## src/rtl/axil_pkg.sv

```systemverilog
`default_nettype none
// ============================================================================
// Module      : axil_pkg
// Description : Shared constants and state encodings for the AXI4-Lite
//               address-window bridge.
//               Optional macro ADDR_WINDOW_CHECK_EN adds the DECERR states.
// Revision    : 1.0 - initial release
// ============================================================================
package axil_pkg;

  localparam logic [1:0] RESP_OKAY   = 2'b00;
  localparam logic [1:0] RESP_DECERR = 2'b11;

  typedef enum logic [2:0] {
    R_IDLE = 3'd0,
    R_AR   = 3'd1,
    R_WAIT = 3'd2,
    R_RESP = 3'd3
`ifdef ADDR_WINDOW_CHECK_EN
    , R_ERR = 3'd4
`endif
  } rd_state_t;

  typedef enum logic [2:0] {
    W_IDLE = 3'd0,
    W_FWD  = 3'd1,
    W_WAIT = 3'd2,
    W_RESP = 3'd3
`ifdef ADDR_WINDOW_CHECK_EN
    , W_ERR = 3'd4
`endif
  } wr_state_t;

endpackage : axil_pkg
`default_nettype wire

```

## src/rtl/axil_addr_xlate.sv

```systemverilog
`default_nettype none
// ============================================================================
// Module      : axil_addr_xlate
// Description : Combinational address translation for one AXI address
//               channel: off = addr - OFFSET, out = off << LEFT_SHIFT, plus
//               an unsigned window test on the pre-shift offset.
// Ports       : i_addr     - incoming byte address
//               o_addr     - translated address (32-bit truncated)
//               o_in_range - 1 when WINDOW_SIZE==0 or off < WINDOW_SIZE
// Revision    : 1.0 - initial release
// ============================================================================
module axil_addr_xlate #(
  parameter logic [31:0] OFFSET      = 32'h0,
  parameter int unsigned LEFT_SHIFT  = 0,
  parameter logic [31:0] WINDOW_SIZE = 32'h0
) (
  input  logic [31:0] i_addr,
  output logic [31:0] o_addr,
  output logic        o_in_range
);

  logic [31:0] w_off;

  // Subtraction wraps modulo 2^32, so addresses below OFFSET land high and
  // fail the window test rather than aliasing into the window.
  assign w_off      = i_addr - OFFSET;
  assign o_addr     = w_off << LEFT_SHIFT;
  assign o_in_range = (WINDOW_SIZE == 32'h0) || (w_off < WINDOW_SIZE);

endmodule : axil_addr_xlate
`default_nettype wire

```

## src/rtl/axil_window_bridge.sv

```systemverilog
`default_nettype none
// ============================================================================
// Module      : axil_window_bridge
// Description : Registered AXI4-Lite address-window bridge. Rebases slave-side
//               addresses (subtract OFFSET, shift left by LEFT_SHIFT) and
//               forwards them to the master port, one outstanding read and
//               one outstanding write. Every output is a register or a state
//               decode.
//               Macro ADDR_WINDOW_CHECK_EN: when defined, requests outside
//               WINDOW_SIZE are answered locally with DECERR; when undefined
//               every request is forwarded and WINDOW_SIZE is ignored.
// Ports       : clk, rstn           - clock, synchronous active-low reset
//               s_ar*/s_r*          - slave read address / data channels
//               s_aw*/s_w*/s_b*     - slave write address / data / response
//               m_*                 - mirror-image master port
// Revision    : 1.0 - initial release
// ============================================================================
module axil_window_bridge
  import axil_pkg::*;
#(
  parameter logic [31:0] OFFSET      = 32'h0,
  parameter int unsigned LEFT_SHIFT  = 0,
  parameter logic [31:0] WINDOW_SIZE = 32'h0
) (
  input  logic        clk,
  input  logic        rstn,
  // slave read
  input  logic [31:0] s_araddr,
  input  logic [2:0]  s_arprot,
  input  logic        s_arvalid,
  output logic        s_arready,
  output logic [31:0] s_rdata,
  output logic [1:0]  s_rresp,
  output logic        s_rvalid,
  input  logic        s_rready,
  // slave write
  input  logic [31:0] s_awaddr,
  input  logic [2:0]  s_awprot,
  input  logic        s_awvalid,
  output logic        s_awready,
  input  logic [31:0] s_wdata,
  input  logic [3:0]  s_wstrb,
  input  logic        s_wvalid,
  output logic        s_wready,
  output logic [1:0]  s_bresp,
  output logic        s_bvalid,
  input  logic        s_bready,
  // master read
  output logic [31:0] m_araddr,
  output logic [2:0]  m_arprot,
  output logic        m_arvalid,
  input  logic        m_arready,
  input  logic [31:0] m_rdata,
  input  logic [1:0]  m_rresp,
  input  logic        m_rvalid,
  output logic        m_rready,
  // master write
  output logic [31:0] m_awaddr,
  output logic [2:0]  m_awprot,
  output logic        m_awvalid,
  input  logic        m_awready,
  output logic [31:0] m_wdata,
  output logic [3:0]  m_wstrb,
  output logic        m_wvalid,
  input  logic        m_wready,
  input  logic [1:0]  m_bresp,
  input  logic        m_bvalid,
  output logic        m_bready
);

  // Holds the slave readies low during reset and lets them rise on the
  // first cycle after rstn is sampled high.
  logic r_live;

  always_ff @(posedge clk) begin
    if (!rstn) r_live <= 1'b0;
    else       r_live <= 1'b1;
  end

  // --------------------------------------------------------------------------
  // Address translation
  // --------------------------------------------------------------------------
  logic [31:0] w_ar_xaddr;
  logic        w_ar_in_range;
  logic [31:0] w_aw_xaddr;
  logic        w_aw_in_range;

  axil_addr_xlate #(
    .OFFSET      (OFFSET),
    .LEFT_SHIFT  (LEFT_SHIFT),
    .WINDOW_SIZE (WINDOW_SIZE)
  ) u_xlate_ar (
    .i_addr     (s_araddr),
    .o_addr     (w_ar_xaddr),
    .o_in_range (w_ar_in_range)
  );

  axil_addr_xlate #(
    .OFFSET      (OFFSET),
    .LEFT_SHIFT  (LEFT_SHIFT),
    .WINDOW_SIZE (WINDOW_SIZE)
  ) u_xlate_aw (
    .i_addr     (s_awaddr),
    .o_addr     (w_aw_xaddr),
    .o_in_range (w_aw_in_range)
  );

`ifndef ADDR_WINDOW_CHECK_EN
  // Window result is not consulted when every request is forwarded.
  logic w_unused;
  assign w_unused = w_ar_in_range ^ w_aw_in_range;
`endif

  // --------------------------------------------------------------------------
  // Read path
  // --------------------------------------------------------------------------
  rd_state_t   r_rd_state;
  rd_state_t   w_rd_next;
  logic [31:0] r_araddr;
  logic [2:0]  r_arprot;
  logic [31:0] r_rdata;
  logic [1:0]  r_rresp;
  logic        w_ar_hs;

  assign w_ar_hs = s_arvalid && s_arready;

  always_ff @(posedge clk) begin
    if (!rstn) r_rd_state <= R_IDLE;
    else       r_rd_state <= w_rd_next;
  end

  always_comb begin
    w_rd_next = r_rd_state;
    s_arready = 1'b0;
    m_arvalid = 1'b0;
    m_rready  = 1'b0;
    s_rvalid  = 1'b0;
    case (r_rd_state)
      R_IDLE: begin
        s_arready = r_live;
        if (s_arvalid && r_live) begin
`ifdef ADDR_WINDOW_CHECK_EN
          w_rd_next = w_ar_in_range ? R_AR : R_ERR;
`else
          w_rd_next = R_AR;
`endif
        end
      end
      R_AR: begin
        m_arvalid = 1'b1;
        if (m_arready) w_rd_next = R_WAIT;
      end
      R_WAIT: begin
        m_rready = 1'b1;
        if (m_rvalid) w_rd_next = R_RESP;
      end
      R_RESP: begin
        s_rvalid = 1'b1;
        if (s_rready) w_rd_next = R_IDLE;
      end
`ifdef ADDR_WINDOW_CHECK_EN
      R_ERR: begin
        s_rvalid = 1'b1;
        if (s_rready) w_rd_next = R_IDLE;
      end
`endif
      default: w_rd_next = R_IDLE;
    endcase
  end

  // On acceptance the response registers are preset: zero data, and the
  // DECERR code if the request will not be forwarded. A forwarded read then
  // overwrites them with the peripheral's answer.
  always_ff @(posedge clk) begin
    if (!rstn) begin
      r_araddr <= 32'h0;
      r_arprot <= 3'h0;
      r_rdata  <= 32'h0;
      r_rresp  <= RESP_OKAY;
    end else begin
      if (r_rd_state == R_IDLE && w_ar_hs) begin
        r_araddr <= w_ar_xaddr;
        r_arprot <= s_arprot;
        r_rdata  <= 32'h0;
`ifdef ADDR_WINDOW_CHECK_EN
        r_rresp  <= w_ar_in_range ? RESP_OKAY : RESP_DECERR;
`else
        r_rresp  <= RESP_OKAY;
`endif
      end
      if (r_rd_state == R_WAIT && m_rvalid) begin
        r_rdata <= m_rdata;
        r_rresp <= m_rresp;
      end
    end
  end

  assign m_araddr = r_araddr;
  assign m_arprot = r_arprot;
  assign s_rdata  = r_rdata;
  assign s_rresp  = r_rresp;

  // --------------------------------------------------------------------------
  // Write path
  // --------------------------------------------------------------------------
  wr_state_t   r_wr_state;
  wr_state_t   w_wr_next;
  logic [31:0] r_awaddr;
  logic [2:0]  r_awprot;
  logic [31:0] r_wdata;
  logic [3:0]  r_wstrb;
  logic [1:0]  r_bresp;
  logic        r_aw_held;
  logic        r_w_held;
  logic        r_maw_done;
  logic        r_mw_done;
  logic        w_aw_hs;
  logic        w_w_hs;
  logic        w_aw_have;
  logic        w_w_have;
  logic        w_maw_fin;
  logic        w_mw_fin;

  assign w_aw_hs   = s_awvalid && s_awready;
  assign w_w_hs    = s_wvalid && s_wready;
  // "have" includes a handshake happening this cycle so the later of AW/W
  // moves the FSM on the same edge it is captured.
  assign w_aw_have = r_aw_held || w_aw_hs;
  assign w_w_have  = r_w_held || w_w_hs;
  assign w_maw_fin = r_maw_done || (m_awvalid && m_awready);
  assign w_mw_fin  = r_mw_done || (m_wvalid && m_wready);

`ifdef ADDR_WINDOW_CHECK_EN
  logic r_aw_ok;
  logic w_aw_ok;
  assign w_aw_ok = w_aw_hs ? w_aw_in_range : r_aw_ok;
`endif

  always_ff @(posedge clk) begin
    if (!rstn) r_wr_state <= W_IDLE;
    else       r_wr_state <= w_wr_next;
  end

  always_comb begin
    w_wr_next = r_wr_state;
    s_awready = 1'b0;
    s_wready  = 1'b0;
    m_awvalid = 1'b0;
    m_wvalid  = 1'b0;
    m_bready  = 1'b0;
    s_bvalid  = 1'b0;
    case (r_wr_state)
      W_IDLE: begin
        s_awready = r_live && !r_aw_held;
        s_wready  = r_live && !r_w_held;
        if (w_aw_have && w_w_have) begin
`ifdef ADDR_WINDOW_CHECK_EN
          w_wr_next = w_aw_ok ? W_FWD : W_ERR;
`else
          w_wr_next = W_FWD;
`endif
        end
      end
      W_FWD: begin
        m_awvalid = !r_maw_done;
        m_wvalid  = !r_mw_done;
        if (w_maw_fin && w_mw_fin) w_wr_next = W_WAIT;
      end
      W_WAIT: begin
        m_bready = 1'b1;
        if (m_bvalid) w_wr_next = W_RESP;
      end
      W_RESP: begin
        s_bvalid = 1'b1;
        if (s_bready) w_wr_next = W_IDLE;
      end
`ifdef ADDR_WINDOW_CHECK_EN
      W_ERR: begin
        s_bvalid = 1'b1;
        if (s_bready) w_wr_next = W_IDLE;
      end
`endif
      default: w_wr_next = W_IDLE;
    endcase
  end

  always_ff @(posedge clk) begin
    if (!rstn) begin
      r_awaddr   <= 32'h0;
      r_awprot   <= 3'h0;
      r_wdata    <= 32'h0;
      r_wstrb    <= 4'h0;
      r_bresp    <= RESP_OKAY;
      r_aw_held  <= 1'b0;
      r_w_held   <= 1'b0;
      r_maw_done <= 1'b0;
      r_mw_done  <= 1'b0;
`ifdef ADDR_WINDOW_CHECK_EN
      r_aw_ok    <= 1'b0;
`endif
    end else begin
      case (r_wr_state)
        W_IDLE: begin
          if (w_aw_hs) begin
            r_awaddr  <= w_aw_xaddr;
            r_awprot  <= s_awprot;
            r_aw_held <= 1'b1;
`ifdef ADDR_WINDOW_CHECK_EN
            r_aw_ok   <= w_aw_in_range;
`endif
          end
          if (w_w_hs) begin
            r_wdata  <= s_wdata;
            r_wstrb  <= s_wstrb;
            r_w_held <= 1'b1;
          end
          // Leaving IDLE: release the hold flags (overrides the sets above).
          if (w_aw_have && w_w_have) begin
            r_aw_held <= 1'b0;
            r_w_held  <= 1'b0;
`ifdef ADDR_WINDOW_CHECK_EN
            r_bresp   <= w_aw_ok ? RESP_OKAY : RESP_DECERR;
`else
            r_bresp   <= RESP_OKAY;
`endif
          end
        end
        W_FWD: begin
          if (m_awvalid && m_awready) r_maw_done <= 1'b1;
          if (m_wvalid && m_wready)   r_mw_done  <= 1'b1;
          if (w_maw_fin && w_mw_fin) begin
            r_maw_done <= 1'b0;
            r_mw_done  <= 1'b0;
          end
        end
        W_WAIT: begin
          if (m_bvalid) r_bresp <= m_bresp;
        end
        default: ;
      endcase
    end
  end

  assign m_awaddr = r_awaddr;
  assign m_awprot = r_awprot;
  assign m_wdata  = r_wdata;
  assign m_wstrb  = r_wstrb;
  assign s_bresp  = r_bresp;

endmodule : axil_window_bridge
`default_nettype wire

```

## config.mk

```make
export PLATFORM = ihp-sg13g2
export DESIGN_NAME = axil_window_bridge
export DESIGN_NICKNAME = d
export VERILOG_FILES = /design/src/rtl/axil_pkg.sv /design/src/rtl/axil_addr_xlate.sv /design/src/rtl/axil_window_bridge.sv
export SDC_FILE = /design/constraint.sdc
export NUM_CORES = 1
export LEC_CHECK = 0
export ABC_AREA = 1
export ABC_CLOCK_PERIOD_IN_PS = 1400
export BUFFER_PORTS_ARGS = -buffer_cell sg13g2_buf_2
export CAP_MARGIN = 20
export CORE_MARGIN = 20
export CORE_UTILIZATION = 25
export CTS_CLUSTER_SIZE = 6
export DETAILED_ROUTE_END_ITERATION = 6
export GPL_ROUTABILITY_DRIVEN = 0
export HOLD_SLACK_MARGIN = 0.03
export PLACE_DENSITY_LB_ADDON = 0.25
export SYNTH_ARGS = -nofsm -noshare
export SYNTH_HDL_FRONTEND = slang
export SYNTH_SLANG_ARGS = --single-unit
```

## constraint.sdc

```tcl
create_clock -name clk -period 1.4 [get_ports clk]
set_clock_uncertainty 0.2 [all_clocks]
set_input_delay 0.35 -clock clk [delete_from_list [all_inputs] [get_ports clk]]
set_output_delay 0.35 -clock clk [all_outputs]
set_load 0.05 [all_outputs]
```

==> metrics.cfg, run 1 <==
[status]
run_status = complete, but fails checks
violations = fanout limit, setup timing

[timing]
setup-violations-final = 7
worst_pin_slew_ns = 0.180
layout_setup_ws_ns = -0.122
hold_viol_final = 0
max_slew_vio_count = 0
drv_fanout = 1
achievable-frequency_ghz = 0.657
period_share_pct = 109
slew_headroom_pct = 92.8
grt_setup_unrepaired = yes
period_needed_ns = 1.52

[clock_network]
ctsHtreeMaxLevel = 5
clk_pin_slew_ns = 0.03
cts_tree = built
cts-root-buf = sg13g2_buf_8
tritoncts_num_sinks = 151
cts_max_path_buffers = 3
cts_inserted_buffers = 49
clk-insertion-delay-late_ns = 0.38

[critical_path]
crit_fanout = 4
rr_endpoint = m_wdata[30]
regToRegStartpoint = r_wr_state[1]
timing.critical_path.from = r_wr_state[1]
cp.arrival_ns = 0.97
crit_path_end_kind = output port
cp_slowest_stage_delay_ns = 0.20
timing.critical_path.to = s_wready
r2r.worst_path.cells = 10
crit_type = reg2out
critPathRequiredTime_ns = 0.85
startpoint_types = flip-flop
setup.reg_to_reg.worst_slack_ns = 0.01
cp_max_delay_cell = sg13g2_dfrbpq_2
worst_path_most_repeated_cell = sg13g2_nor2_2
timing.critical_path.cells = nor2_2 -> nand2_2 -> nor2_2 -> buf_8

[layout]
end_of_flow_core_utilization_pct = 46.8
finalInstanceArea_sq_um = 21300
antenna-diode-count = 0
final_layout_size_suffix_gt1_share_pct = 32.1
layout.filler_cells = 2677
final_nets = 1544
layout_commonest_cell = sg13g2_buf_2
multi_input_comb_area_sq_um = 3130
layout-area-overhead-vs-synth_pct = 83.3
seq_area_sq_um = 7410
layout_common_cells = sg13g2_buf_2 (303), sg13g2_tiehi (151), sg13g2_dlygate4sd3_1 (147), sg13g2_dfrbpq_1 (146), sg13g2_inv_1 (127)

[route]
wl_per_cell_microns = 24.9
drt-metal2-wl_microns = 19200
avgViaCountPerCell = 4.81
postRouteWirelength_microns = 34800
wl_metal4_microns = 590
route.antenna.remaining_nets = 0
metal3RoutedLength_microns = 15000
post-route-drc-count = 0
initial_detailed_routing_violation_count = 260
detailedRoute.firstPassIterationCount = 4
vias = 6719

[grt]
grt-ovfl-total = 0
overall_routing_resource_usage_pct = 6.86
top_usage_layer = Metal2
grtUsagemetal4_pct = 0.127
grt_util_metal3_pct = 10.6
first_pass_grt_wire_length_microns = 50600
vias_in_the_first_global_route = 7091
initial_antenna_violation_count = 0
maximum_number_of_pins_on_one_net_before_global_route_repair = 17
global_route.usage.metal2_pct = 17.4

[placement]
detailed_place_hpwl_microns = 26100
detailed_place.area_sq_um = 16000
placement.io_buffers = 305

[logic_synthesis]
synth.yosys.seq_area_share_pct = 63.7
synth_ff_type = sg13g2_dfrbpq_1
synthDominantCellAreaShare_pct = 63.7
yosysWarningCount = 1
synth.avg_cell_area_sq_um = 17.5
synthCells = 662
synth_cell_type_count = 19
postSynthRegisterBits = 151
syn-cell-area_sq_um = 11600
synth_area_leader_cell = sg13g2_dfrbpq_1
synth.area.top_cells = sg13g2_dfrbpq_1 (64%), sg13g2_a21oi_1 (8.7%), sg13g2_o21ai_1 (8.6%)

[hold_path]
min_path_type = in2reg
worst_hold_startpoint = rstn

[run]
drv_cap = 0

[die]
design.core.area_sq_um = 45500
chipWidth_microns = 256
height_of_the_chip_microns = 256
floorplan.initialDensity_pct = 25.5
die_area_sq_um = 65300
io_pins = 306
tapcell_cnt = 0
row_count = 56

[power_and_ir_drop]
power.density_nw_per_um2 = 726
power_leakage_nw = 1700
peakVddDrop_mv = 18.9

## synthesized netlist by cell type, drive strengths merged, types with 3 or more instances
cell type / n
dfrbpq: 151
inv: 124
a21oi: 113
o21ai: 110
nor2: 49
buf: 48
a22oi: 34
nand2: 17
nand3: 6
a221oi: 4
nor3: 3
## area by class of cell
| type | instances | share of cell area, % |
|---|---|---|
| clock buffers | 49 | 7.06 |
| clock inverters | 9 | 0.230 |
| inverters | 124 | 3.27 |
| multi-input cells | 338 | 14.7 |
| flip-flops and latches | 151 | 34.8 |
| tie cells | 151 | 5.15 |
| repair buffers | 575 | 34.8 |
## worst min-delay path by stage
stage	end	slack (ns)	cells after the start
6_report	m_araddr[20]	0.03	3
5_1_grt	r_rd_state[1]	0.03	5
4_1_cts	m_awaddr[31]	0.03	3
3_5_place_dp	m_wstrb[3]	0.08	2
3_3_place_gp	m_awaddr[1]	0.07	2
2_1_floorplan	r_rd_state[1]	0.09	2
## state kept, by name (all words and copies together), names as in the netlist, 2 cells and up
signal,cells
m_araddr,32
m_awaddr,32
m_wdata,32
s_rdata,32
m_wstrb,4
m_arprot,3
m_awprot,3
r_rd_state,2
r_wr_state,2
s_bresp,2
s_rresp,2
## metal layers
metal   part of all wire [%]  up-vias
Metal1                     -     3612
Metal5                     0        -
Metal3                    43       82
Metal2                    55     3025
Metal4                   1.7        0
## kinds of logic after synthesis
family,share of synthesized area (%)
other,0.0625
buffers and inverters,9.94
AND/OR/NAND/NOR,5.17
flip-flops,63.7
AO/OA/AOI/OAI,21.1
## repair_timing
item / CTS / global route
hold buffers: 145 / 2
endpoints found under the hold margin: 144 / 5
gates resized for setup: 47 / 79
setup endpoints to repair: 10 / 103
pin swaps: 6 / 27
setup buffers: 10 / 21
## stage by stage
stage	setup TNS (ns)	worst slack (ns)	hold slack, ns	std cells	total power, mW
after global routing	-7.44	-0.249	0.0312	1397	16.1
after detailed placement	-4.71	-0.156	0.0761	1162	9.53
after floorplan	0	0.0579	0.0909	812	8.51
final	-0.604	-0.122	0.0286	1397	15.5
after global placement	-0.532	-0.0406	0.0749	1160	9.52
after CTS	-0.835	-0.159	0.0347	1374	15.0
## power by group
part	total (mW)	internal, mW	switching (mW)
sequential	6.79	6.60	0.191
combinational	3.72	1.68	2.04
clock	4.94	3.41	1.54
## worst max-delay path, delay by kind of cell, from the launching register on
family	cells	cell delay [ns]
buffers and inverters	1	0.12
and+or+nand+nor	3	0.26
DFF	1	0.20
(Power assumes the default switching activity.)
==> run 2: changes to the inputs <==
- PLACE_DENSITY_LB_ADDON: 0.25 -> 0.12
==> run 2 against run 1 <==
The flow still finishes with violations (fanout limit, setup timing). Power increased by 0.68%. Clock-buffer cell count unchanged. Sequential power about the same.
==> metrics.cfg, run 2 (synthesis results as in run 1) <==
[route]
postRouteWirelength_microns = 34200  ; -1.7%
vias = 6528  ; -2.8%
route.antenna.remaining_nets = 0  ; unchanged
avgViaCountPerCell = 4.62  ; -3.9%
drt-metal2-wl_microns = 18700  ; -2.6%
post-route-drc-count = 0  ; unchanged
highest_signal_layer = Metal4
metal3RoutedLength_microns = 15200  ; +1.3%
detailedRoute.firstPassIterationCount = 4  ; unchanged
wl_per_cell_microns = 24.2  ; -2.7%
initial_detailed_routing_violation_count = 205  ; -21%
wl_metal4_microns = 305  ; -48%

[grt]
initial_antenna_violation_count = 0  ; unchanged
overall_routing_resource_usage_pct = 6.72  ; -0.14 points
first_pass_grt_wire_length_microns = 49800  ; -1.7%
grt-ovfl-total = 0  ; unchanged
maximum_number_of_pins_on_one_net_before_global_route_repair = 17  ; unchanged
vias_in_the_first_global_route = 7109  ; +0.25%

[placement]
detailed_place.area_sq_um = 16200  ; +0.89%
detailed_place_hpwl_microns = 25900  ; -1.1%
placement.io_buffers = 305  ; unchanged

[layout]
antenna-diode-count = 0  ; unchanged
finalInstanceArea_sq_um = 21600  ; +1.7%
final_layout_size_suffix_gt1_share_pct = 33.0  ; +0.93 points
final_nets = 1559  ; +0.97%
end_of_flow_core_utilization_pct = 47.6  ; +0.78 points
layout_common_cells = sg13g2_buf_2 (310), sg13g2_dlygate4sd3_1 (151), sg13g2_tiehi (151), sg13g2_dfrbpq_1 (146), sg13g2_inv_1 (126)
layout_commonest_cell = sg13g2_buf_2
layout-area-overhead-vs-synth_pct = 86.3

[critical_path]
timing.critical_path.cells = nor2_2 -> nand2_2 -> nor2_2 -> buf_2 -> buf_8
cp.arrival_ns = 0.97  ; about the same
crit_fanout = 3  ; -1
r2r.worst_path.cells = 13  ; +3
rr_endpoint = r_wr_state[0]
startpoint_types = flip-flop
crit_type = reg2out
crit_path_end_kind = output port
critPathRequiredTime_ns = 0.85  ; about the same
setup.reg_to_reg.worst_slack_ns = -0.06  ; -0.07 ns
cp_max_delay_cell = sg13g2_dfrbpq_2
regToRegStartpoint = r_wr_state[0]
cp_slowest_stage_delay_ns = 0.19  ; about the same
worst_path_most_repeated_cell = sg13g2_nor2_2

[power_and_ir_drop]
power.density_nw_per_um2 = 719  ; -0.97%
power_frac_comb_pct = 24.6  ; +0.5 points
power_leakage_nw = 1680  ; -1.2%
reg_power_share_pct = 43.6  ; -0.3 points
power.clock.fraction_pct = 31.7  ; -0.3 points
peakVddDrop_mv = 9.54  ; -50%
cellInternalPower_mw = 11.8  ; +0.84%
total_power_mw = 15.6  ; +0.68%
switching_share_pct = 24.3  ; -0.12 points
switching_power_of_the_nets_mw = 3.78  ; +0.18%

[hold_path]
worst_hold_startpoint = rstn
min_delay_path_depth = 2  ; -1
min_path_type = in2reg
timing.hold.worst_endpoint = r_live

[clock_network]
ctsHtreeMaxLevel = 5  ; unchanged
cts-root-buf = sg13g2_buf_8
tritoncts_num_sinks = 151  ; unchanged
clk-insertion-delay-late_ns = 0.38  ; about the same
cts_inserted_buffers = 49  ; unchanged
cts_tree = built
clk_pin_slew_ns = 0.03  ; about the same
cts_max_path_buffers = 3  ; unchanged

[timing]
drv_fanout = 1  ; unchanged
grt_setup_unrepaired = yes
hold_viol_final = 0  ; unchanged
layout_setup_ws_ns = -0.116  ; +0.00544 ns
worst_pin_slew_ns = 0.180  ; -0.000510 ns
max_slew_vio_count = 0  ; unchanged
achievable-frequency_ghz = 0.660  ; +0.36%
setup-violations-final = 12  ; +5
slew_headroom_pct = 92.8  ; about the same
period_needed_ns = 1.52  ; -0.00544 ns
totalNegativeSetupSlack_ns = -0.697  ; -0.0930 ns
period_share_pct = 108  ; -0.39 points

[die]
row_count = 56  ; unchanged
die_area_sq_um = 65300  ; unchanged
io_pins = 306  ; unchanged
floorplan.initialDensity_pct = 25.5  ; unchanged
tapcell_cnt = 0  ; unchanged
design.core.area_sq_um = 45500  ; unchanged
height_of_the_chip_microns = 256  ; unchanged
chipWidth_microns = 256  ; unchanged

[status]
violations = fanout limit, setup timing
run_status = complete, but fails checks

[run]
drv_cap = 0  ; unchanged

[run 2: cell types whose count changed in the layout (fill, tap and decap cells not counted), sizes merged]
cell / delta
buf: +11
dlygate4sd3: +4
[run 2: how the worst max path moves through the flow]
stage / start / to
floorplan: r_wr_state[0] / r_w_held
global placement: s_arvalid / s_rdata[14]
detailed placement: s_arvalid / s_rdata[14]
CTS: r_wr_state[0] / s_awready
global route: r_wr_state[1] / s_awready
finish: r_wr_state[1] / s_awready
[run 2: per-layer routing]
metal   track usage [%]  vias to the layer above
Metal5                0                        -
Metal1                -                     3648
Metal4                0                        0
Metal3             10.8                       37
Metal2             16.7                     2843
[run 2: worst max-delay path, delay by kind of cell (launching register included)]
kind,cells,cell delay [ns]
and+or+nand+nor,3,0.22
buffers and inverters,2,0.18
DFF,1,0.19
[run 2: final cells by class]
type	count	area [sq um]
tie	151	1100
fill	2705	23900
multi-input combinational	338	3130
clock inverter	9	49.0
clock buffer	49	1500
sequential	151	7410
timing repair buffer	590	7760
inverter	124	699
[run 2: through the flow]
stage | worst slack, ns | std cells | hold slack (ns)
detailed placement | 0.0163 | 1164 | 0.0772
floorplan | 0.0579 | 812 | 0.0909
finish | -0.116 | 1412 | 0.0695
global placement | 0.0454 | 1164 | 0.0747
CTS | -0.187 | 1384 | 0.0332
global route | -0.282 | 1412 | 0.0107
[run 2: power groups by stage]
stage / clock (mW) / sequential (mW) / combinational [mW]
after floorplan: 0 / 7.60 / 0.905
after global placement: 0 / 6.83 / 2.75
after detailed placement: 0 / 6.83 / 2.75
after CTS: 5.08 / 6.79 / 3.27
after global routing: 5.29 / 6.83 / 4.09
final: 4.94 / 6.79 / 3.83
[run 2: what timing repair did]
item,CTS,global route
gates cloned,0,0
hold buffers,149,2
pin swaps,8,35
gates resized for setup,52,82
hold endpoints to repair,149,2
setup buffers,13,28
setup endpoints to repair,11,136
